`config.mk`:
```
export PLATFORM = ihp-sg13g2
export DESIGN_NAME = lsu_mem_sequencer_flat
export DESIGN_NICKNAME = d
export VERILOG_FILES = /design/src/rtl/lsu_mem_sequencer_if.sv /design/src/rtl/lsu_mem_sequencer.sv /design/src/flat_wrapper.sv
export SDC_FILE = /design/constraint.sdc
export NUM_CORES = 1
export LEC_CHECK = 0
export BUFFER_PORTS_ARGS = -buffer_cell sg13g2_buf_2
export CORE_MARGIN = 25
export CORE_UTILIZATION = 55
export DETAILED_ROUTE_END_ITERATION = 16
export PLACE_DENSITY = 0.79
export REMOVE_ABC_BUFFERS = 1
export SETUP_SLACK_MARGIN = 0.2
export SLEW_MARGIN = 0
export SYNTH_ARGS = -nofsm -noshare
export SYNTH_HDL_FRONTEND = slang
export SYNTH_SLANG_ARGS = --single-unit
```
`constraint.sdc`:
```
create_clock -name i_clk -period 5.58 [get_ports i_clk]
set_clock_uncertainty 0.05 [all_clocks]
set_input_delay 0.558 -clock i_clk [delete_from_list [all_inputs] [get_ports i_clk]]
set_output_delay 0.558 -clock i_clk [all_outputs]
set_load 0.005 [all_outputs]
```
`src/rtl/lsu_mem_sequencer_if.sv`:
```
// LSU request/response channel plus single-port dmem beat bus.
// slave: sequencer side; master: LSU + memory side.
interface lsu_mem_sequencer_if #(
  parameter int AW = 9
);
  logic          i_req_valid;
  logic          o_req_ready;
  logic [31:0]   i_req_addr;
  logic [1:0]    i_req_size;
  logic          i_req_signed;
  logic          i_req_wren;
  logic [31:0]   i_req_wdata;
  logic          o_rsp_valid;
  logic          i_rsp_ready;
  logic [31:0]   o_rsp_rdata;
  logic          o_rsp_err;
  logic          o_mem_en;
  logic          o_mem_wren;
  logic [AW-1:0] o_mem_addr;
  logic [3:0]    o_mem_bmask;
  logic [31:0]   o_mem_wdata;
  logic [31:0]   i_mem_rdata;

  modport slave (
    input  i_req_valid, i_req_addr, i_req_size,
    input  i_req_signed, i_req_wren, i_req_wdata,
    input  i_rsp_ready, i_mem_rdata,
    output o_req_ready, o_rsp_valid, o_rsp_rdata,
    output o_rsp_err, o_mem_en, o_mem_wren,
    output o_mem_addr, o_mem_bmask, o_mem_wdata
  );

  modport master (
    output i_req_valid, i_req_addr, i_req_size,
    output i_req_signed, i_req_wren, i_req_wdata,
    output i_rsp_ready, i_mem_rdata,
    input  o_req_ready, o_rsp_valid, o_rsp_rdata,
    input  o_rsp_err, o_mem_en, o_mem_wren,
    input  o_mem_addr, o_mem_bmask, o_mem_wdata
  );
endinterface

```
`src/rtl/lsu_mem_sequencer.sv`:
```
// Sequences LSU loads/stores onto a byte-masked 1-cycle dmem,
// splitting misaligned accesses into two beats. Ports: i_clk, i_reset_n, bus.
module lsu_mem_sequencer #(
  parameter int MEM_WORDS = 512,
  parameter int AW        = $clog2(MEM_WORDS)
) (
  input logic i_clk,
  input logic i_reset_n,
  lsu_mem_sequencer_if.slave bus
);

  typedef enum logic [2:0] {
    IDLE, BEAT0, BEAT1, CAPT, RESP
  } state_e;

  state_e        state_q;
  logic          ready_q;
  logic          rsp_valid_q;
  logic          rsp_err_q;
  logic [31:0]   rdata_q;
  logic          mem_en_q;
  logic          mem_wren_q;
  logic [AW-1:0] mem_addr_q;
  logic [3:0]    mem_bmask_q;
  logic [31:0]   mem_wdata_q;

  logic [AW-1:0] word_q;
  logic [1:0]    off_q;
  logic [1:0]    size_q;
  logic          sgn_q;
  logic          wren_q;
  logic          split_q;
  logic [3:0]    b1_mask_q;
  logic [31:0]   b1_data_q;
  logic [31:0]   lo_q;

  logic          accept;
  logic [1:0]    off_d;
  logic [2:0]    nbytes;
  logic          split_d;
  logic [32:0]   last;
  logic          err_d;
  logic [3:0]    base;
  logic [63:0]   wd;
  logic [7:0]    bm;
  logic [31:0]   lo;
  logic [31:0]   hi;
  logic [31:0]   raw;
  logic [31:0]   ext;

  assign accept = bus.i_req_valid & ready_q;
  assign off_d  = bus.i_req_addr[1:0];

  always_comb begin
    nbytes = 3'd4;
    base   = 4'b1111;
    unique case (1'b1)
      bus.i_req_size == 2'b00: begin
        nbytes = 3'd1;
        base   = 4'b0001;
      end
      bus.i_req_size == 2'b01: begin
        nbytes = 3'd2;
        base   = 4'b0011;
      end
      default: begin
        nbytes = 3'd4;
        base   = 4'b1111;
      end
    endcase
  end

  // 33-bit end address so requests near 2^32 cannot wrap into range
  assign split_d = ({1'b0, off_d} + nbytes) > 3'd4;
  assign last    = {1'b0, bus.i_req_addr}
                 + {30'b0, nbytes} - 33'd1;
  assign err_d   = (bus.i_req_size == 2'b11)
                 | (last >= 33'(4 * MEM_WORDS));
  assign wd      = {32'b0, bus.i_req_wdata} << {off_d, 3'b000};
  assign bm      = {4'b0, base} << off_d;

  // In CAPT the beat just read sits on i_mem_rdata
  always_comb begin
    lo  = split_q ? lo_q : bus.i_mem_rdata;
    hi  = split_q ? bus.i_mem_rdata : 32'b0;
    raw = 32'({hi, lo} >> {off_q, 3'b000});
    unique case (size_q)
      2'b00:   ext = {{24{sgn_q & raw[7]}}, raw[7:0]};
      2'b01:   ext = {{16{sgn_q & raw[15]}}, raw[15:0]};
      default: ext = raw;
    endcase
  end

  always_ff @(posedge i_clk or negedge i_reset_n) begin
    if (!i_reset_n) begin
      state_q     <= IDLE;
      ready_q     <= 1'b1;
      rsp_valid_q <= 1'b0;
      rsp_err_q   <= 1'b0;
      rdata_q     <= '0;
      mem_en_q    <= 1'b0;
      mem_wren_q  <= 1'b0;
      mem_addr_q  <= '0;
      mem_bmask_q <= '0;
      mem_wdata_q <= '0;
      word_q      <= '0;
      off_q       <= '0;
      size_q      <= '0;
      sgn_q       <= 1'b0;
      wren_q      <= 1'b0;
      split_q     <= 1'b0;
      b1_mask_q   <= '0;
      b1_data_q   <= '0;
      lo_q        <= '0;
    end else begin
      unique case (state_q)
        IDLE: begin
          if (accept) begin
            ready_q   <= 1'b0;
            word_q    <= bus.i_req_addr[AW+1:2];
            off_q     <= off_d;
            size_q    <= bus.i_req_size;
            sgn_q     <= bus.i_req_signed;
            wren_q    <= bus.i_req_wren;
            split_q   <= split_d;
            b1_mask_q <= bus.i_req_wren ? bm[7:4] : 4'b0;
            b1_data_q <= bus.i_req_wren ? wd[63:32] : 32'b0;
            rdata_q   <= '0;
            if (err_d) begin
              rsp_valid_q <= 1'b1;
              rsp_err_q   <= 1'b1;
              state_q     <= RESP;
            end else begin
              mem_en_q    <= 1'b1;
              mem_wren_q  <= bus.i_req_wren;
              mem_addr_q  <= bus.i_req_addr[AW+1:2];
              mem_bmask_q <= bus.i_req_wren ? bm[3:0] : 4'b0;
              mem_wdata_q <= bus.i_req_wren ? wd[31:0] : 32'b0;
              state_q     <= BEAT0;
            end
          end
        end
        BEAT0: begin
          if (split_q) begin
            mem_addr_q  <= word_q + 1'b1;
            mem_bmask_q <= b1_mask_q;
            mem_wdata_q <= b1_data_q;
            state_q     <= BEAT1;
          end else begin
            mem_en_q    <= 1'b0;
            mem_wren_q  <= 1'b0;
            mem_bmask_q <= '0;
            mem_wdata_q <= '0;
            if (wren_q) begin
              rsp_valid_q <= 1'b1;
              state_q     <= RESP;
            end else begin
              state_q     <= CAPT;
            end
          end
        end
        BEAT1: begin
          if (!wren_q) lo_q <= bus.i_mem_rdata;
          mem_en_q    <= 1'b0;
          mem_wren_q  <= 1'b0;
          mem_bmask_q <= '0;
          mem_wdata_q <= '0;
          if (wren_q) begin
            rsp_valid_q <= 1'b1;
            state_q     <= RESP;
          end else begin
            state_q     <= CAPT;
          end
        end
        CAPT: begin
          rdata_q     <= ext;
          rsp_valid_q <= 1'b1;
          state_q     <= RESP;
        end
        RESP: begin
          if (bus.i_rsp_ready) begin
            rsp_valid_q <= 1'b0;
            rsp_err_q   <= 1'b0;
            rdata_q     <= '0;
            ready_q     <= 1'b1;
            state_q     <= IDLE;
          end
        end
        default: state_q <= IDLE;
      endcase
    end
  end

  assign bus.o_req_ready = ready_q;
  assign bus.o_rsp_valid = rsp_valid_q;
  assign bus.o_rsp_err   = rsp_err_q;
  assign bus.o_rsp_rdata = rdata_q;
  assign bus.o_mem_en    = mem_en_q;
  assign bus.o_mem_wren  = mem_wren_q;
  assign bus.o_mem_addr  = mem_addr_q;
  assign bus.o_mem_bmask = mem_bmask_q;
  assign bus.o_mem_wdata = mem_wdata_q;

endmodule

```
`src/flat_wrapper.sv`:
```
// flat-port wrapper written by rule: the top's interface ports become plain ports
module lsu_mem_sequencer_flat 
#(
  parameter int MEM_WORDS = 512,
  parameter int AW        = $clog2(MEM_WORDS)
)
  (i_clk, i_reset_n, bus_i_req_valid, bus_i_req_addr, bus_i_req_size, bus_i_req_signed, bus_i_req_wren, bus_i_req_wdata, bus_i_rsp_ready, bus_i_mem_rdata, bus_o_req_ready, bus_o_rsp_valid, bus_o_rsp_rdata, bus_o_rsp_err, bus_o_mem_en, bus_o_mem_wren, bus_o_mem_addr, bus_o_mem_bmask, bus_o_mem_wdata);
  lsu_mem_sequencer_if #(.AW(AW)) bus_i ();
  input logic i_clk;
  input logic i_reset_n;
  input wire logic [$bits(bus_i.i_req_valid)-1:0] bus_i_req_valid;
  input wire logic [$bits(bus_i.i_req_addr)-1:0] bus_i_req_addr;
  input wire logic [$bits(bus_i.i_req_size)-1:0] bus_i_req_size;
  input wire logic [$bits(bus_i.i_req_signed)-1:0] bus_i_req_signed;
  input wire logic [$bits(bus_i.i_req_wren)-1:0] bus_i_req_wren;
  input wire logic [$bits(bus_i.i_req_wdata)-1:0] bus_i_req_wdata;
  input wire logic [$bits(bus_i.i_rsp_ready)-1:0] bus_i_rsp_ready;
  input wire logic [$bits(bus_i.i_mem_rdata)-1:0] bus_i_mem_rdata;
  output wire logic [$bits(bus_i.o_req_ready)-1:0] bus_o_req_ready;
  output wire logic [$bits(bus_i.o_rsp_valid)-1:0] bus_o_rsp_valid;
  output wire logic [$bits(bus_i.o_rsp_rdata)-1:0] bus_o_rsp_rdata;
  output wire logic [$bits(bus_i.o_rsp_err)-1:0] bus_o_rsp_err;
  output wire logic [$bits(bus_i.o_mem_en)-1:0] bus_o_mem_en;
  output wire logic [$bits(bus_i.o_mem_wren)-1:0] bus_o_mem_wren;
  output wire logic [$bits(bus_i.o_mem_addr)-1:0] bus_o_mem_addr;
  output wire logic [$bits(bus_i.o_mem_bmask)-1:0] bus_o_mem_bmask;
  output wire logic [$bits(bus_i.o_mem_wdata)-1:0] bus_o_mem_wdata;
  assign bus_i.i_req_valid = bus_i_req_valid;
  assign bus_i.i_req_addr = bus_i_req_addr;
  assign bus_i.i_req_size = bus_i_req_size;
  assign bus_i.i_req_signed = bus_i_req_signed;
  assign bus_i.i_req_wren = bus_i_req_wren;
  assign bus_i.i_req_wdata = bus_i_req_wdata;
  assign bus_i.i_rsp_ready = bus_i_rsp_ready;
  assign bus_i.i_mem_rdata = bus_i_mem_rdata;
  assign bus_o_req_ready = bus_i.o_req_ready;
  assign bus_o_rsp_valid = bus_i.o_rsp_valid;
  assign bus_o_rsp_rdata = bus_i.o_rsp_rdata;
  assign bus_o_rsp_err = bus_i.o_rsp_err;
  assign bus_o_mem_en = bus_i.o_mem_en;
  assign bus_o_mem_wren = bus_i.o_mem_wren;
  assign bus_o_mem_addr = bus_i.o_mem_addr;
  assign bus_o_mem_bmask = bus_i.o_mem_bmask;
  assign bus_o_mem_wdata = bus_i.o_mem_wdata;
  lsu_mem_sequencer #(.MEM_WORDS(MEM_WORDS), .AW(AW)) u_core (.i_clk(i_clk), .i_reset_n(i_reset_n), .bus(bus_i));
endmodule
```
==> flow_metrics.py, run 1 <==
metrics = {
    "clocking": {
        "clk_latency_ps": 370,
        "cts_hold_buf": 0,
        "cts.sinks": 160,
        "clockBufferDepth": 3,
        "cts_tree": "done",
        "htreeDepth": 5,
        "path_clk_slew_ps": 30,
        "cts-root-buf": "buf_8",
        "post_cts_resized": 0,
        "cts_setup_buffers": 0,
        "numCtsBuffers": 49,
    },
    "worst_setup_path": {
        "ff2ff_path_depth": 9,
        "endpoint": "u_core.bus.o_mem_wdata[28]",
        "path_max_fanout": 8,
        "r2r-end": "u_core.bus.o_rsp_rdata[19]",
        "reg2reg_from": "u_core.split_q",
        "reg2reg_slack_ps": 3370,
        "cpMaxStageDelayCell": "or4_1",
        "arrival_ps": 2830,
        "cp_common_cell": "buf_1",
        "cp.required_ps": 5790,
        "critPathKind": "in2reg",
        "start_kind": "input port",
        "crit_start": "bus_i_req_addr[15]",
        "worstSetupEndpointType": "flop",
        "slowest_delay_ps": 250,
        "critical_path.cell_chain": "buf_2 -> buf_1 -> or4_1 -> or4_1 -> and2_1 -> o21ai_1 -> a21oi_1 -> nor3_1 -> and4_1 -> a21o_1 -> buf_1 -> buf_1 -> buf_1 -> mux2_1",
    },
    "layout": {
        "nNetsFinal": 1496,
        "areaGrowthSynthToFinish_pct": 17.3,
        "post-route-cell-area_sq_mm": 0.0211,
        "n_antenna_cell": 0,
        "final_cell_mix": "buf_2 (185), dfrbpq_1 (160), buf_1 (132), mux2_1 (111), a21oi_1 (102)",
        "fillers": 1551,
        "drive_gt1_frac": 0.173,
        "final_common_cell": "buf_2",
    },
    "grt": {
        "grt_start_max_net_pins": 17,
        "grt-busiest-layer": "Metal2",
        "grt_use_metal4": 0.00145,
        "gr-usage-metal3": 0.162,
        "grt-ovfl-total": 0,
        "metal2_usage": 0.260,
        "grt_pass1_vias": 9486,
        "grt_pass1_wl_mm": 65.3,
        "grt_use_total": 0.103,
        "antenna_found_initial": 0,
    },
    "sta": {
        "drv_fanout": 1,
        "fin_crit_ps": 2620,
        "holdWs_ps": 233,
        "maxSlewHeadroom": 0.805,
        "worstMarginPinSlew_ps": 490,
        "max_freq_ghz": 0.382,
        "fin_tns_setup_ps": 0,
        "finalCritPeriodShare": 0.470,
        "hold_viol_final": 0,
        "drv_slew": 0,
        "rsz0062_at_grt": "no",
        "setup_viol": 0,
    },
    "power_and_ir_drop": {
        "sw_frac_of_total": 0.165,
        "switchingPower_mw": 0.487,
        "comb_power_share": 0.058,
        "ir_worst_vdd_v": 0.00245,
        "leakage_nw": 827,
        "pwr-share-clk": 0.418,
        "internal_power_mw": 2.46,
        "total_power_mw": 2.95,
        "seq_power_share": 0.524,
        "powerDensity_mw_per_mm2": 139,
    },
    "synth": {
        "syn_area_sq_mm": 0.0180,
        "synthCells": 1124,
        "yosysWarnings": 1,
        "ys_seq_elements": 160,
        "synth_comb_area_leader": "simple AND/OR/NAND/NOR gates",
        "synth_cell_types": 33,
        "synth_mux_area_frac": 0.129,
        "yosysSeqAreaShare": 0.435,
        "ys.flop_type": "dfrbpq_1",
        "synth-xor-area-share": 0.00967,
        "synth_compound_area_frac": 0.167,
        "syn_area_per_cell_sq_um": 16.0,
        "yosys.area_share.simple": 0.191,
    },
    "floorplan": {
        "pin_count": 186,
        "die_x_um": 231,
        "start_util": 0.562,
        "num_rows": 47,
        "core-area_sq_mm": 0.0321,
        "chipHeight_um": 231,
        "dieArea_sq_mm": 0.0533,
        "nWellTaps": 0,
    },
    "placed_design": {
        "dp_hpwl_mm": 33.5,
        "placed_area_sq_mm": 0.0196,
        "numPortBuffers": 185,
        "gp_congestion": 0.539,
    },
    "drt": {
        "vias": 9502,
        "viasPerCell": 6.84,
        "wl_metal3_mm": 18.9,
        "wl_per_cell_um": 30.7,
        "wl_mm": 42.6,
        "final_antenna_net_count": 0,
        "drc_errors": 0,
        "drt_iter0_drc": 720,
        "wl_metal2_mm": 21.6,
        "metal4WireLength_mm": 2.08,
        "dr.pass1.iters": 4,
    },
    "min_path": {
        "hold_path_class": "reg2reg",
    },
    "status": {
        "status": "complete, but fails checks",
        "violations": "fanout limit",
    },
    "job": {
        "max_cap_violations": 0,
    },
}
power by group through the flow:
stage	combinational, mW	clock, mW	sequential (mW)
3_5_place_dp	0.166	0	1.56
4_1_cts	0.167	1.24	1.54
3_3_place_gp	0.163	0	1.56
5_1_grt	0.185	1.29	1.54
2_1_floorplan	0.0740	0	1.56
6_report	0.170	1.23	1.54
cell type report:
class | instances | area [sq um] | area share
Sequential cell | 160 | 7840 | 0.371
Timing Repair Buffer | 317 | 2640 | 0.125
Clock buffer | 49 | 1500 | 0.0712
Multi-Input combinational cell | 828 | 8950 | 0.424
Inverter | 36 | 196 | 0.00928
how the worst min path moves through the flow:
| stage | start | end | slack (ps) | cells after the start |
|---|---|---|---|---|
| finish | u_core.bus.o_rsp_rdata[5] | u_core.bus.o_rsp_rdata[5] | 230 | 2 |
| global route | u_core.bus.o_rsp_rdata[6] | u_core.bus.o_rsp_rdata[6] | 250 | 2 |
| CTS | u_core.bus.o_rsp_rdata[0] | u_core.bus.o_rsp_rdata[0] | 230 | 2 |
| detailed placement | u_core.bus.o_rsp_rdata[0] | u_core.bus.o_rsp_rdata[0] | 230 | 2 |
| global placement | u_core.bus.o_rsp_rdata[12] | u_core.bus.o_rsp_rdata[12] | 220 | 2 |
| floorplan | u_core.b1_data_q[0] | u_core.b1_data_q[0] | 210 | 2 |
stage by stage:
| step | cells | util | setup WS, ps |
|---|---|---|---|
| 2_1_floorplan | 1024 | - | 2910 |
| 3_3_place_gp | 1341 | 0.612 | 2680 |
| 4_1_cts | 1390 | 0.659 | 3030 |
| 5_1_grt | 1390 | 0.659 | 2770 |
| 6_report | 1390 | 0.659 | 2960 |
| 3_5_place_dp | 1341 | 0.612 | 2630 |
worst max-delay path, delay by kind of cell:
family,cells,cell delay [ps]
and+or+nand+nor,5,880
AOI/OAI and AO/OA,3,430
buffers and inverters,5,770
muxes,1,180
cell families (layout without fill, tap and decap cells):
| logic type | Yosys count | after routing |
|---|---|---|
| flops | 160 | 160 |
| mux | 119 | 119 |
| compound gates | 299 | 299 |
| xor+xnor | 12 | 12 |
| simple gates | 398 | 398 |
| buf+inv | 136 | 402 |
routing by layer:
metal,vias up,share of wire
Metal3,394,0.44
Metal4,8,0.049
Metal1,4651,-
Metal2,4449,0.51
Metal5,-,0.00061
cells in the mapped netlist, types with 23 or more instances:
cell type  instances  area [sq um]
nand3_1           42           381
buf_1             67           486
inv_1             36           196
nand2_1           90           653
a21o_1            33           419
and2_1            23           209
a21oi_1          102           925
o21ai_1           89           807
mux2_1           111          2010
a22oi_1           63           683
nor2_1            98           711
nand2b_1          34           308
nor3_1            42           381
dfrbpq_1         160          7840
state kept, by name (all words and copies together), names as in the netlist, 2 cells and up:
register,cells
u_core.b1_data_q,24
u_core.b1_mask_q,3
u_core.bus.o_mem_addr,9
u_core.bus.o_mem_bmask,4
u_core.bus.o_mem_wdata,32
u_core.bus.o_rsp_rdata,32
u_core.lo_q,32
u_core.off_q,2
u_core.size_q,2
u_core.state_q,3
u_core.word_q,9
No activity file was read; power rests on OpenSTA's default activity.
==> run 2, diff against run 1 <==
--- a/config.mk
+++ b/config.mk
@@ -7,7 +7,7 @@
 export LEC_CHECK = 0
 export BUFFER_PORTS_ARGS = -buffer_cell sg13g2_buf_2
 export CORE_MARGIN = 25
-export CORE_UTILIZATION = 55
+export CORE_UTILIZATION = 52
 export DETAILED_ROUTE_END_ITERATION = 16
 export PLACE_DENSITY = 0.79
 export REMOVE_ABC_BUFFERS = 1
==> constraint.sdc (replaced) <==
create_clock -name i_clk -period 2.17 [get_ports i_clk]
set_clock_uncertainty 0.05 [all_clocks]
set_input_delay 0.217 -clock i_clk [delete_from_list [all_inputs] [get_ports i_clk]]
set_output_delay 0.217 -clock i_clk [all_outputs]
set_load 0.005 [all_outputs]
==> flow_metrics.py, run 2 (synthesis results as in run 1) <==
metrics = {
    "grt": {
        "grt_pass1_wl_mm": 66.1,
        "antenna_found_initial": 0,
        "grt_use_total": 0.102,
        "grt-ovfl-total": 0,
        "grt_pass1_vias": 9644,
        "grt_start_max_net_pins": 17,
    },
    "clocking": {
        "clockBufferDepth": 3,
        "clk_latency_ps": 380,
        "cts-root-buf": "buf_8",
        "numCtsBuffers": 49,
        "path_clk_slew_ps": 30,
        "htreeDepth": 5,
        "cts.sinks": 160,
        "cts_tree": "done",
    },
    "drt": {
        "viasPerCell": 6.60,
        "drc_errors": 0,
        "wl_per_cell_um": 30.3,
        "final_antenna_net_count": 0,
        "wl_metal3_mm": 19.3,
        "dr.pass1.iters": 5,
        "metal4WireLength_mm": 2.20,
        "drt_iter0_drc": 756,
        "wl_metal2_mm": 23.0,
        "wl_mm": 44.5,
        "vias": 9682,
    },
    "worst_setup_path": {
        "arrival_ps": 2000,
        "r2r-end": "u_core.bus.o_rsp_rdata[18]",
        "cpMaxStageDelayCell": "and4_1",
        "critical_path.cell_chain": "buf_2 -> buf_1 -> and4_1 -> a22oi_1 -> a221oi_1 -> or2_1 -> a22oi_1 -> nor4_1 -> and4_1 -> a21o_1 -> buf_8 -> buf_8 -> buf_2 -> nor2_1 -> a21oi_1",
        "start_kind": "input port",
        "reg2reg_slack_ps": 400,
        "cp.required_ps": 2350,
        "path_max_fanout": 8,
        "crit_buf_inv": 5,
        "slowest_delay_ps": 190,
        "critPathKind": "in2reg",
        "worstSetupEndpointType": "flop",
        "ff2ff_path_depth": 10,
        "reg2reg_from": "u_core.off_q[0]",
        "path_delay_family": "simple AND/OR/NAND/NOR gates",
    },
    "power_and_ir_drop": {
        "leakage_nw": 884,
        "seq_power_share": 0.521,
        "ir_worst_vdd_v": 0.0144,
        "switchingPower_mw": 1.25,
        "pwr-share-clk": 0.414,
        "internal_power_mw": 6.37,
        "comb_power_share": 0.065,
        "powerDensity_mw_per_mm2": 344,
        "sw_frac_of_total": 0.164,
    },
    "sta": {
        "setup_slack_ps": 349,
        "holdWs_ps": 17.6,
        "rsz0062_at_grt": "no",
        "max_freq_ghz": 0.549,
        "finalCritPeriodShare": 0.839,
        "maxSlewHeadroom": 0.831,
        "hold_viol_final": 0,
        "setup_viol": 0,
        "worstMarginPinSlew_ps": 424,
        "drv_slew": 0,
        "drv_fanout": 1,
        "fin_crit_ps": 1820,
    },
    "layout": {
        "nNetsFinal": 1573,
        "multi_input_area_sq_mm": 0.00896,
        "final_cell_mix": "buf_2 (194), dfrbpq_1 (160), buf_1 (152), mux2_1 (111), a21oi_1 (102)",
        "fillers": 1601,
        "n_antenna_cell": 0,
        "final-seq-area_sq_mm": 0.00784,
        "drive_gt1_frac": 0.176,
        "areaGrowthSynthToFinish_pct": 23.1,
        "final_common_cell": "buf_2",
    },
    "placed_design": {
        "gp_congestion": 0.567,
        "dp_hpwl_mm": 34.2,
        "numPortBuffers": 185,
        "place_ws_ps": -18.6,
    },
    "status": {
        "violations": "fanout limit",
        "status": "complete, but fails checks",
    },
    "min_path": {
        "hold_start": "bus_i_mem_rdata[23]",
        "hold_depth": 2,
        "hold_path_end": "u_core.lo_q[23]",
        "hold_path_class": "in2reg",
    },
    "job": {
        "max_cap_violations": 0,
    },
    "floorplan": {
        "dieArea_sq_mm": 0.0557,
        "core-area_sq_mm": 0.0336,
        "start_util": 0.536,
        "die_x_um": 236,
        "num_rows": 48,
        "chipHeight_um": 236,
        "nWellTaps": 0,
        "pin_count": 186,
    },
}
## run 2: layout make-up
cell class / instances / area share
clock buffer: 49 / 0.0679
inverter: 36 / 0.00884
multi-input combinational: 828 / 0.404
sequential: 160 / 0.354
timing repair buffer: 394 / 0.166
## run 2: layer usage
layer / vias to the layer above / part of all wire / global-route usage
Metal5: - / 0.00094 / 0
Metal4: 4 / 0.049 / 0.00394
Metal3: 359 / 0.43 / 0.159
Metal2: 4502 / 0.52 / 0.253
Metal1: 4817 / - / -
## run 2: how the worst max path moves through the flow
| stage | start | to | cells after the start |
|---|---|---|---|
| after floorplan | u_core.split_q | u_core.bus.o_mem_addr[0] | 4 |
| after global placement | bus_i_req_addr[3] | u_core.bus.o_mem_wdata[27] | 13 |
| after detailed placement | bus_i_req_addr[3] | u_core.bus.o_mem_wdata[6] | 15 |
| after CTS | bus_i_req_addr[3] | u_core.bus.o_mem_wdata[4] | 15 |
| after global routing | bus_i_req_addr[14] | u_core.bus.o_mem_wdata[6] | 16 |
| final | bus_i_req_addr[14] | u_core.bus.o_mem_wdata[4] | 15 |
## run 2: through the flow
| step | utilization | power [mW] | setup TNS [ps] | instance area, sq um | instances |
|---|---|---|---|---|---|
| 2_1_floorplan | - | 4.19 | -8140 | 17000 | 1024 |
| 3_3_place_gp | 0.594 | 4.43 | 0 | 20000 | 1376 |
| 3_5_place_dp | 0.594 | 4.44 | -23.1 | 20000 | 1376 |
| 4_1_cts | 0.650 | 7.59 | 0 | 21800 | 1447 |
| 5_1_grt | 0.659 | 7.81 | 0 | 22200 | 1467 |
| 6_report | 0.659 | 7.62 | 0 | 22200 | 1467 |
## run 2: timing repair
item	CTS	global route
setup buffers	0	1
hold endpoints to repair	22	19
endpoints found under the setup margin	0	4
hold buffers	22	19
gates resized for setup	0	1
## run 2: power groups by stage
stage	Combinational (mW)	Sequential, mW	Clock (mW)
2_1_floorplan	0.190	4.00	0
3_3_place_gp	0.431	4.00	0
3_5_place_dp	0.440	4.00	0
4_1_cts	0.468	3.97	3.15
5_1_grt	0.540	3.97	3.29
6_report	0.498	3.97	3.15
==> run 3, diff against run 2 <==
--- a/config.mk
+++ b/config.mk
@@ -5,9 +5,10 @@
 export SDC_FILE = /design/constraint.sdc
 export NUM_CORES = 1
 export LEC_CHECK = 0
+export ABC_AREA = 1
 export BUFFER_PORTS_ARGS = -buffer_cell sg13g2_buf_2
 export CORE_MARGIN = 25
-export CORE_UTILIZATION = 52
+export CORE_UTILIZATION = 55
 export DETAILED_ROUTE_END_ITERATION = 16
 export PLACE_DENSITY = 0.79
 export REMOVE_ABC_BUFFERS = 1
==> constraint.sdc (replaced) <==
create_clock -name i_clk -period 1.7 [get_ports i_clk]
set_clock_uncertainty 0.05 [all_clocks]
set_input_delay 0.17 -clock i_clk [delete_from_list [all_inputs] [get_ports i_clk]]
set_output_delay 0.17 -clock i_clk [all_outputs]
set_load 0.005 [all_outputs]
==> flow_metrics.py, run 3 <==
metrics = {
    "grt": {
        "grt_start_max_net_pins": 17,
        "grt_use_total": 0.113,
        "grt-ovfl-total": 0,
        "gr-usage-metal3": 0.176,
        "metal2_usage": 0.286,
        "grt-busiest-layer": "Metal2",
        "grt_pass1_vias": 10900,
        "antenna_found_initial": 0,
        "grt_use_metal4": 0.00352,
        "grt_pass1_wl_mm": 72.8,
    },
    "sta": {
        "hold_viol_final": 0,
        "setup_viol": 51,
        "holdWs_ps": 16.9,
        "finalCritPeriodShare": 1.22,
        "max_freq_ghz": 0.481,
        "drv_fanout": 1,
        "drv_slew": 0,
        "maxSlewHeadroom": 0.888,
        "fin_crit_ps": 2080,
        "fin_tns_setup_ps": -14540,
        "rsz0062_at_grt": "yes",
        "setup_slack_ps": -379,
        "worstMarginPinSlew_ps": 280,
    },
    "floorplan": {
        "dieArea_sq_mm": 0.0544,
        "pin_count": 186,
        "nWellTaps": 0,
        "core-area_sq_mm": 0.0331,
        "chipHeight_um": 233,
        "start_util": 0.558,
        "num_rows": 48,
        "die_x_um": 233,
    },
    "drt": {
        "viasPerCell": 6.08,
        "drc_errors": 0,
        "wl_per_cell_um": 26.0,
        "wl_mm": 48.5,
        "drt_iter0_drc": 687,
        "dr.pass1.iters": 5,
        "final_antenna_net_count": 0,
        "vias": 11300,
    },
    "power_and_ir_drop": {
        "comb_power_share": 0.316,
        "sw_frac_of_total": 0.283,
        "switchingPower_mw": 4.35,
        "total_power_mw": 15.4,
        "pwr-share-clk": 0.265,
        "internal_power_mw": 11.0,
        "seq_power_share": 0.419,
        "powerDensity_mw_per_mm2": 621,
        "leakage_nw": 741,
        "ir_worst_vdd_v": 0.0202,
    },
    "worst_setup_path": {
        "worstSetupEndpointType": "flop",
        "arrival_ps": 2300,
        "path_max_fanout": 3,
        "cpMaxStageDelayCell": "nand3_1",
        "critPathKind": "in2reg",
        "start_kind": "input port",
        "cp_common_cell": "nand2_2",
        "ff2ff_path_depth": 10,
        "slowest_delay_ps": 140,
        "cp.required_ps": 1920,
    },
    "synth": {
        "syn_area_per_cell_sq_um": 13.5,
        "synth.top_cells.by_count": "o21ai_1 (267), nand2_1 (248), dfrbpq_1 (160)",
        "yosysSeqAreaShare": 0.425,
        "yosysWarnings": 1,
        "ys_seq_elements": 160,
        "synthCells": 1371,
        "ys.flop_type": "dfrbpq_1",
        "yosysMostFrequentCell": "o21ai_1",
        "netlist_top_cells_area": "dfrbpq_1 (42%), o21ai_1 (13%), nand2_1 (9.8%)",
        "synth_cell_types": 31,
        "synth_top_area_cell": "dfrbpq_1",
        "synth_top_area_share": 0.425,
        "syn_area_sq_mm": 0.0185,
    },
    "clocking": {
        "cts.sinks": 160,
        "numCtsBuffers": 49,
        "clk_latency_ps": 380,
        "htreeDepth": 5,
        "clockBufferDepth": 3,
        "cts_tree": "done",
        "cts-root-buf": "buf_8",
        "path_clk_slew_ps": 30,
    },
    "placed_design": {
        "numPortBuffers": 185,
        "dp_hpwl_mm": 36.3,
        "gp_congestion": 0.555,
        "place_ws_ps": -685,
    },
    "status": {
        "status": "complete, but fails checks",
        "violations": "fanout limit, setup timing",
    },
    "layout": {
        "final_cell_mix": "o21ai_1 (267), buf_1 (235), nand2_1 (224), buf_2 (210), dfrbpq_1 (159)",
        "n_antenna_cell": 0,
        "nNetsFinal": 1968,
        "areaGrowthSynthToFinish_pct": 34.0,
        "drive_gt1_frac": 0.225,
        "final_common_cell": "o21ai_1",
    },
    "min_path": {
        "hold_path_class": "in2reg",
        "hold_depth": 3,
    },
    "job": {
        "max_cap_violations": 0,
    },
}
[run 3: repair_timing]
item	CTS	global route
endpoints found under the setup margin	104	120
pin swaps	31	25
hold endpoints to repair	46	2
resized for setup	56	74
setup buffers	16	15
hold buffers	44	1
[run 3: final timing paths]
check,slack [ps],endpoint,start
max,-380,u_core.bus.o_rsp_err,bus_i_req_addr[1]
min,20,u_core.lo_q[15],bus_i_mem_rdata[15]
max reg2reg,60,u_core.bus.o_mem_wdata[8],u_core.state_q[2]
min reg2reg,230,u_core.bus.o_mem_wdata[28],u_core.bus.o_mem_wdata[28]
max in group asynchronous,1000,u_core.bus.o_rsp_rdata[4],i_reset_n
min in group asynchronous,150,u_core.bus.o_rsp_rdata[26],i_reset_n
[run 3: area by class of cell]
type / count / area, sq um
Timing Repair Buffer: 529 / 5350
Clock buffer: 49 / 1500
Inverter: 138 / 780
Multi-Input combinational cell: 986 / 9260
Sequential cell: 160 / 7840
Fill cell: 1405 / 8360
[run 3: cell families after synthesis]
logic type | synth area share
simple gates | 0.234
compound gates | 0.205
buf+inv | 0.0863
flops | 0.425
xor+xnor | 0.0385
mux | 0.0118
[run 3: power by group through the flow]
stage / clock, mW / sequential, mW / combinational, mW
floorplan: 0 / 6.50 / 2.10
global placement: 0 / 6.45 / 3.88
detailed placement: 0 / 6.46 / 3.96
CTS: 4.06 / 6.43 / 4.36
global route: 4.25 / 6.50 / 5.30
finish: 4.07 / 6.44 / 4.86
[run 3: worst max-delay path: cells and delay by family]
kind                      cells  cell delay [ps]
xor gates and xnor gates      1               90
and+or+nand+nor              21             1450
AOI/OAI and AO/OA             1               90
buffers and inverters         6              480
[run 3: routing by layer]
metal | up-vias | wire length (um) | share of wire
Metal1 | 5630 | - | -
Metal2 | 5191 | 24500 | 0.50
Metal3 | 500 | 20600 | 0.42
Metal4 | 4 | 3370 | 0.070
Metal5 | - | 60 | 0.0012
[run 3: per-stage QoR]
| stage | utilization | std cells | instance area, sq um |
|---|---|---|---|
| finish | 0.747 | 1862 | 24700 |
| global route | 0.747 | 1862 | 24700 |
| CTS | 0.733 | 1846 | 24300 |
| detailed placement | 0.649 | 1737 | 21500 |
| global placement | 0.649 | 1737 | 21500 |
| floorplan | - | 1284 | 17600 |
